==> src/rtl/serial_rx_align.sv <==
// Serial-to-parallel lane receiver: hunts for COM, locks after LOCK_COMS aligned COMs, then strobes data bytes.
// Latency: a byte is presented right after the edge that samples its LSB; no backpressure (free-running one-cycle strobe).
module serial_rx_align #(
    parameter logic [7:0]  COM       = 8'hBC,
    parameter logic [7:0]  IDL       = 8'h7C,
    parameter int unsigned LOCK_COMS = 4
) (
    input  logic       clk_32f,
    input  logic       reset,
    input  logic       serial_in,
    output logic [7:0] data_out,
    output logic       valid_out,
    output logic       active_out,
    output logic [3:0] com_cnt
);

    typedef enum logic [1:0] {SEARCH, ALIGN, LOCKED} state_t;

    localparam logic [3:0] LOCK_N = 4'(LOCK_COMS);

    state_t     r_state;
    logic [7:0] r_sr;
    logic [2:0] r_bit_cnt;
    logic [7:0] r_data;
    logic       r_valid;
    logic       r_active;
    logic [3:0] r_com_cnt;

    logic [7:0] w_sr_nxt;
    logic       w_boundary;
    logic [3:0] w_cnt_inc;

    assign w_sr_nxt   = {r_sr[6:0], serial_in};
    assign w_boundary = (r_bit_cnt == 3'd7);
    assign w_cnt_inc  = r_com_cnt + 4'd1;

    always_ff @(posedge clk_32f) begin
        if (reset) begin
            r_state   <= SEARCH;
            r_sr      <= 8'h00;
            r_bit_cnt <= 3'd0;
            r_data    <= 8'h00;
            r_valid   <= 1'b0;
            r_active  <= 1'b0;
            r_com_cnt <= 4'd0;
        end else begin
            r_sr      <= w_sr_nxt;
            r_bit_cnt <= r_bit_cnt + 3'd1;
            r_valid   <= 1'b0;
            case (r_state)
                SEARCH: begin
                    // Any bit phase may start a candidate; the boundary restarts here.
                    if (w_sr_nxt == COM) begin
                        r_bit_cnt <= 3'd0;
                        r_com_cnt <= 4'd1;
                        if (LOCK_N == 4'd1) begin
                            r_state  <= LOCKED;
                            r_active <= 1'b1;
                        end else begin
                            r_state <= ALIGN;
                        end
                    end
                end
                ALIGN: begin
                    if (w_boundary) begin
                        if (w_sr_nxt == COM) begin
                            r_com_cnt <= w_cnt_inc;
                            if (w_cnt_inc == LOCK_N) begin
                                r_state  <= LOCKED;
                                r_active <= 1'b1;
                            end
                        end else begin
                            r_com_cnt <= 4'd0;
                            r_state   <= SEARCH;
                        end
                    end
                end
                LOCKED: begin
                    if (w_boundary && (w_sr_nxt != COM) && (w_sr_nxt != IDL)) begin
                        r_data  <= w_sr_nxt;
                        r_valid <= 1'b1;
                    end
                end
                default: r_state <= SEARCH;
            endcase
        end
    end

    assign data_out   = r_data;
    assign valid_out  = r_valid;
    assign active_out = r_active;
    assign com_cnt    = r_com_cnt;

endmodule

==> config.mk <==
export PLATFORM = ihp-sg13g2
export DESIGN_NAME = serial_rx_align
export DESIGN_NICKNAME = d
export VERILOG_FILES = /design/src/rtl/serial_rx_align.sv
export SDC_FILE = /design/constraint.sdc
export NUM_CORES = 1
export LEC_CHECK = 0
export ABC_AREA = 1
export BUFFER_PORTS_ARGS = -buffer_cell sg13g2_buf_2
export CORE_ASPECT_RATIO = 0.9
export CORE_MARGIN = 24
export CORE_UTILIZATION = 42
export CTS_CLUSTER_SIZE = 5
export DETAILED_ROUTE_END_ITERATION = 12
export SLEW_MARGIN = 20
export SYNTH_ARGS = -nofsm -noshare
export SYNTH_HDL_FRONTEND = slang
export SYNTH_SLANG_ARGS = --single-unit
==> constraint.sdc <==
create_clock -name clk_32f -period 1.7 [get_ports clk_32f]
set_input_delay 0.34 -clock clk_32f [delete_from_list [all_inputs] [get_ports clk_32f]]
set_output_delay 0.34 -clock clk_32f [all_outputs]
set_load 0.03 [all_outputs]
==> results_dict.tcl, run 1 <==
set metrics [dict create \
    outcome "finished, final reports clean" \
    rsz0062_at_grt "no" \
    clk_latency_ps 200 \
    synth.distinct_cells 20 \
    power_density_mw_per_mm2 398 \
    crit_top_cell "nand2_2" \
    cts_buffer_depth 2 \
    start_kind "flip-flop" \
    drtAntennaViolNets 0 \
    fin_tns_setup_ps 0 \
    avgSynthCellArea_um2 16.3 \
    diodes 0 \
    ir_worst_vdd_mv 2.91 \
    setup_viol 0 \
    required_ps 1770 \
    groute.usage.overall 0.0369 \
    cts_setup_buffers 0 \
    power_frac_clock 0.219 \
    worst-path-stages 8 \
    cts-root-buf "buf_4" \
    multiInputGateArea_um2 933 \
    critPathMaxStageDelay_ps 220 \
    maxCapViolations 0 \
    gr-total-overflow 0 \
    crit_chain "inv_2, nand2_2, nor2_2, nand2_2, nand3_1, buf_1, nor2_1, nor3_2" \
    htree_levels 2 \
    r2r_end "data_out[5]$_SDFFE_PP0P_" \
    critPathCapture "data_out[5]$_SDFFE_PP0P_" \
    hold_violations 0 \
    grt_pass1_wl_mm 6.11 \
    drive_above_1_share 0.282 \
    drv_fanout 0 \
    critPathSlowestCell "dfrbpq_1" \
    cp_max_fo 6 \
    slew_headroom 0.916 \
    start_util 0.440 \
    vias_per_cell 5.33 \
    die_w_um 127 \
    ios 17 \
    port_buffers 16 \
    worst_clock_skew_ps 5.92 \
    power_frac_comb 0.023 \
    cts.sinks 26 \
    wl_per_cell_um 19.5 \
    path_delay_family "simple AND/OR/NAND/NOR gates" \
    hold_class "reg2reg" \
    die_h_um 119 \
    timing.critical_path.from "r_sr[5]$_SDFF_PP0_" \
    seq_area_mm2 0.00127 \
    ys_seq_elements 26 \
    drt_pass1_iterations 4 \
    dp_cells 188 \
    grt_max_degree 9 \
    core_area_mm2 0.00539 \
    finalMaxSlewViolations 0 \
    ys_warn_count 1 \
    p_int_uw 952 \
    fp-row-count 18 \
    rrSetupSlack_ps 570 \
    tap_cells 0 \
    fillers 315 \
    fin_util 0.515 \
    rr_worst_depth 8 \
    seq_area_frac_synth 0.537 \
    drt-initial-drc-count 46 \
    cts_made_buffers 5 \
    grt_pass1_vias 1036 \
    switching_share 0.138 \
    syn_to_final_growth_pct 16.9 \
    post-route-drc-count 0 \
    routed_wl_mm 3.81 \
    fmax_mhz 881 \
    critical_path_class "reg2reg" \
    p_seq_frac 0.758 \
    dpl.hpwl_mm 3.10 \
    fin_crit_ps 1130 \
    cp_num_buf_inv 2 \
    cts_tree "done" \
    finalNonFillerCells 195 \
    gp_congestion 0.499 \
    layout_common_cells "26 x dfrbpq_1, 26 x tiehi, 25 x nor2_1" \
    critical_path_arrival_ps 1210 \
    end_kind "flip-flop" \
    p_sw_uw 152 \
    antenna_found_initial 0 \
    fin_crit_sh 0.667 \
    ctsHoldBuffers 0 \
    vias 1040 \
    leakage_nw 173 \
    clkTransAtPathRegs_ps 50 \
    worst_slew_pin_slew_ps 211 \
    dieArea_mm2 0.0152 \
    r2r-start "r_sr[5]$_SDFF_PP0_" \
    finalNetCount 198 \
    cts_resized 0 \
    synth.cell_area_mm2 0.00237 \
    syn_inst 146 \
]
[logic make-up (layout without fill, tap and decap cells)]
| logic type | Yosys count | after routing | synth area share |
|---|---|---|---|
| compound gates | 10 | 10 | 0.0405 |
| simple gates | 86 | 86 | 0.340 |
| buf+inv | 21 | 45 | 0.0673 |
| other cells | 1 | 26 | 0.00306 |
| xor+xnor | 2 | 2 | 0.0122 |
| flops | 26 | 26 | 0.537 |
[state kept, by name, summed over array words and instances, names as in the netlist]
name	count
active_out	1
com_cnt	4
data_out	8
r_bit_cnt	3
r_sr	7
r_state	2
valid_out	1
[stage by stage]
step           cell area [µm²]  power (mW)  setup slack, ps  hold WS, ps
5_1_grt                   2770        1.14              462          292
3_5_place_dp              2690       0.874              382          283
2_1_floorplan             2550       0.866              724          257
6_report                  2770        1.10              565          291
4_1_cts                   2770        1.11              562          292
3_3_place_gp              2690       0.873              434          269
[final cells by class]
type,instances,area share
sequential,26,0.459
multi-input combinational,98,0.336
clock buffer,5,0.0262
clock inverter,2,0.00392
inverter,18,0.0438
tie,26,0.0680
timing repair buffer,20,0.0628
[Yosys cell counts, drive strengths merged]
| library cell | n | area share |
|---|---|---|
| nor2b | 7 | 0.027 |
| nor2 | 37 | 0.13 |
| xnor2 | 2 | 0.012 |
| nand2 | 20 | 0.073 |
| nand3 | 10 | 0.038 |
| o21ai | 3 | 0.011 |
| buf | 3 | 0.016 |
| a21oi | 7 | 0.029 |
| nor3 | 12 | 0.070 |
| dfrbpq | 26 | 0.54 |
| tiehi | 1 | 0.0031 |
| inv | 18 | 0.051 |
[metal layers]
| metal | routed length, µm | global-route usage |
|---|---|---|
| Metal5 | 3 | 0 |
| Metal3 | 1570 | 0.0541 |
| Metal4 | 146 | 0 |
| Metal2 | 2090 | 0.0986 |
[worst register-to-register path: cells and delay by family (launching register included)]
| family | cells | stage delay [ps] |
|---|---|---|
| flops | 1 | 220 |
| buf+inv | 2 | 260 |
| simple gates | 6 | 540 |
[worst min path at each step]
| stage | depth (start not counted) | from | endpoint |
|---|---|---|---|
| after floorplan | 1 | r_bit_cnt[0]$_SDFF_PP0_ | r_bit_cnt[0]$_SDFF_PP0_ |
| after global placement | 1 | r_bit_cnt[0]$_SDFF_PP0_ | r_bit_cnt[0]$_SDFF_PP0_ |
| after detailed placement | 1 | r_bit_cnt[0]$_SDFF_PP0_ | r_bit_cnt[0]$_SDFF_PP0_ |
| after CTS | 2 | reset | r_sr[4]$_SDFF_PP0_ |
| after global routing | 2 | reset | r_sr[5]$_SDFF_PP0_ |
| final | 1 | r_bit_cnt[0]$_SDFF_PP0_ | r_bit_cnt[0]$_SDFF_PP0_ |
[power groups by stage]
stage	registers (mW)	clock network [mW]	logic [mW]
floorplan	0.848	0	0.0182
finish	0.837	0.241	0.0256
CTS	0.837	0.251	0.0248
global placement	0.849	0	0.0239
detailed placement	0.849	0	0.0247
global route	0.836	0.277	0.0295
Note: power is estimated with default switching activity, not from simulation.
==> run 2: changes to the inputs <==
- ABC_AREA: 1 -> 0
- PLACE_DENSITY: unset -> 0.65
- clock period: 1.7 -> 1 ns (I/O delays scaled with it)
==> run 2 against run 1 <==
Net effect: the run now ends with setup timing unresolved; cell count fell by 6.7%; design area fell by 3.7%; clock power rose by 73%; sequential cell count did not move; highest routed layer is now Metal4.
==> results_dict.tcl, run 2 <==
set metrics [dict create \
    drive_above_1_share 0.176 \
    core_area_mm2 0.00481 \
    fin_crit_sh 1.01 \
    avgSynthCellArea_um2 17.9 \
    cts_buffer_depth 2 \
    critical_path_arrival_ps 1090 \
    start_util 0.442 \
    cts_made_buffers 5 \
    diodes 0 \
    synth.most_common_cell "dfrbpq_1" \
    fillers 287 \
    drv_fanout 0 \
    post-route-drc-count 0 \
    synth.cell_area_mm2 0.00213 \
    yosysTopAreaCell "dfrbpq_1" \
    hold_violations 0 \
    critical_path_class "reg2reg" \
    syn_inst 119 \
    finalNonFillerCells 182 \
    port_buffers 16 \
    fp-row-count 17 \
    cp_max_fo 7 \
    seq_area_frac_synth 0.598 \
    vias 926 \
    outcome "finished, violations left" \
    die_w_um 123 \
    synth.distinct_cells 26 \
    cts.sinks 26 \
    worst_slew_pin_slew_ps 173 \
    dpl-instance-area_mm2 0.00255 \
    clk_latency_ps 190 \
    grt_max_degree 9 \
    antenna_found_initial 0 \
    grt_pass1_vias 973 \
    worst_clock_skew_ps 2.92 \
    drt_pass1_iterations 4 \
    design_area_mm2 0.00267 \
    slew_headroom 0.931 \
    routed_wl_mm 3.39 \
    synthFlopType "dfrbpq_1" \
    layout_common_cells "26 x tiehi, 23 x dfrbpq_1, 17 x buf_2" \
    gr-total-overflow 0 \
    drt-initial-drc-count 48 \
    dieArea_mm2 0.0142 \
    cts-root-buf "buf_4" \
    wl_per_cell_um 18.6 \
    finalNetCount 184 \
    rsz0062_at_grt "yes" \
    worst_slack_ps -14.1 \
    setup_viol 5 \
    leakage_nw 141 \
    dpl.hpwl_mm 2.67 \
    ctsHoldBuffers 0 \
    vias_per_cell 5.09 \
    cts_tree "done" \
    maxCapViolations 0 \
    ys_warn_count 1 \
    largest_reg_flops 8 \
    gp_congestion 0.490 \
    synth_area_leaders "dfrbpq_1 60%, a21oi_1 6.0%, nand2b_1 5.5%, nor2b_1 5.1%, nand2_1 4.8%" \
    place_ws_ps -66.9 \
    fmax_mhz 986 \
    start_kind "flip-flop" \
    violations "setup timing" \
    ir_worst_vdd_mv 3.11 \
    whs_ps 162 \
    groute.usage.overall 0.0347 \
    grt_pass1_wl_mm 5.60 \
    clkTransAtPathRegs_ps 50 \
    ios 17 \
    synth_top_cells_by_count "26 x dfrbpq_1, 14 x a21oi_1, 14 x nand2_1, 13 x nand2b_1, 12 x nor2b_1" \
    end_kind "flip-flop" \
    fin_crit_ps 1010 \
    dp_cells 171 \
    final_common_cell "tiehi" \
    ys_seq_elements 26 \
    r2r-start "r_sr[0]$_SDFF_PP0_" \
    htree_levels 2 \
    power_density_mw_per_mm2 710 \
    tap_cells 0 \
    drtAntennaViolNets 0 \
    syn_to_final_growth_pct 25.6 \
    timing.critical_path.from "r_sr[0]$_SDFF_PP0_" \
    finalMaxSlewViolations 0 \
    die_h_um 116 \
    hold_class "in2reg" \
    yosysTopAreaCellShare 0.598 \
    power_mw 1.90 \
    hold_start "reset" \
    required_ps 1080 \
]
## run 2: worst paths after layout
kind	to	slack [ps]	cells past startpoint
setup / recovery	com_cnt[3]$_SDFFE_PP0P_	-10	6
hold / removal	active_out$_SDFFE_PP0P_	160	2
setup reg to reg	com_cnt[3]$_SDFFE_PP0P_	-10	6
hold reg to reg	active_out$_SDFFE_PP0P_	300	2
## run 2: per-layer routing
metal	up-vias	wire, µm	GRT usage
Metal1	521	-	-
Metal4	0	56	0
Metal2	388	1770	0.0845
Metal5	-	0	0
Metal3	17	1560	0.0572
## run 2: what timing repair did
action | CTS | global route
pin swaps | 0 | 6
gates resized for setup | 1 | 2
setup endpoints to repair | 5 | 18
setup buffers | 1 | 2
## run 2: worst max-delay path: stages, from the launching register on
cell and delay, ps:
dfrbpq_2 190, or2_1 120, nor4_2 160, buf_2 150
a221oi_1 110, a21oi_1 100, o21ai_1 70
## run 2: logic make-up (layout without fill, tap and decap cells)
family	Yosys count	in the layout	share of synthesized area
AO/OA/AOI/OAI	22	22	0.101
XOR/XNOR	3	3	0.0205
buffers and inverters	8	46	0.0247
flip-flops	26	26	0.598
other	1	26	0.00341
AND/OR/NAND/NOR	59	59	0.251
## run 2: cell type report
type,instances,area (µm²),area share
Timing Repair Buffer,34,292,0.109
Inverter,4,21.8,0.00815
Clock inverter,2,10.9,0.00407
Tie cell,26,189,0.0706
Multi-Input combinational cell,84,800,0.299
Sequential cell,26,1280,0.479
Clock buffer,6,79.8,0.0299
## run 2: per-stage QoR
step	setup TNS, ps	util
global placement	-313	0.530
detailed placement	-604	0.530
finish	-42.1	0.555
global route	-690	0.555
CTS	-4.65	0.551
floorplan	-29.4	-
## run 2: power by group
group / total, mW / switching (mW) / internal (mW)
Combinational: 0.0560 / 0.0339 / 0.0221
Sequential: 1.42 / 0.00467 / 1.42
Clock: 0.418 / 0.216 / 0.202
Total: 1.90 / 0.254 / 1.64
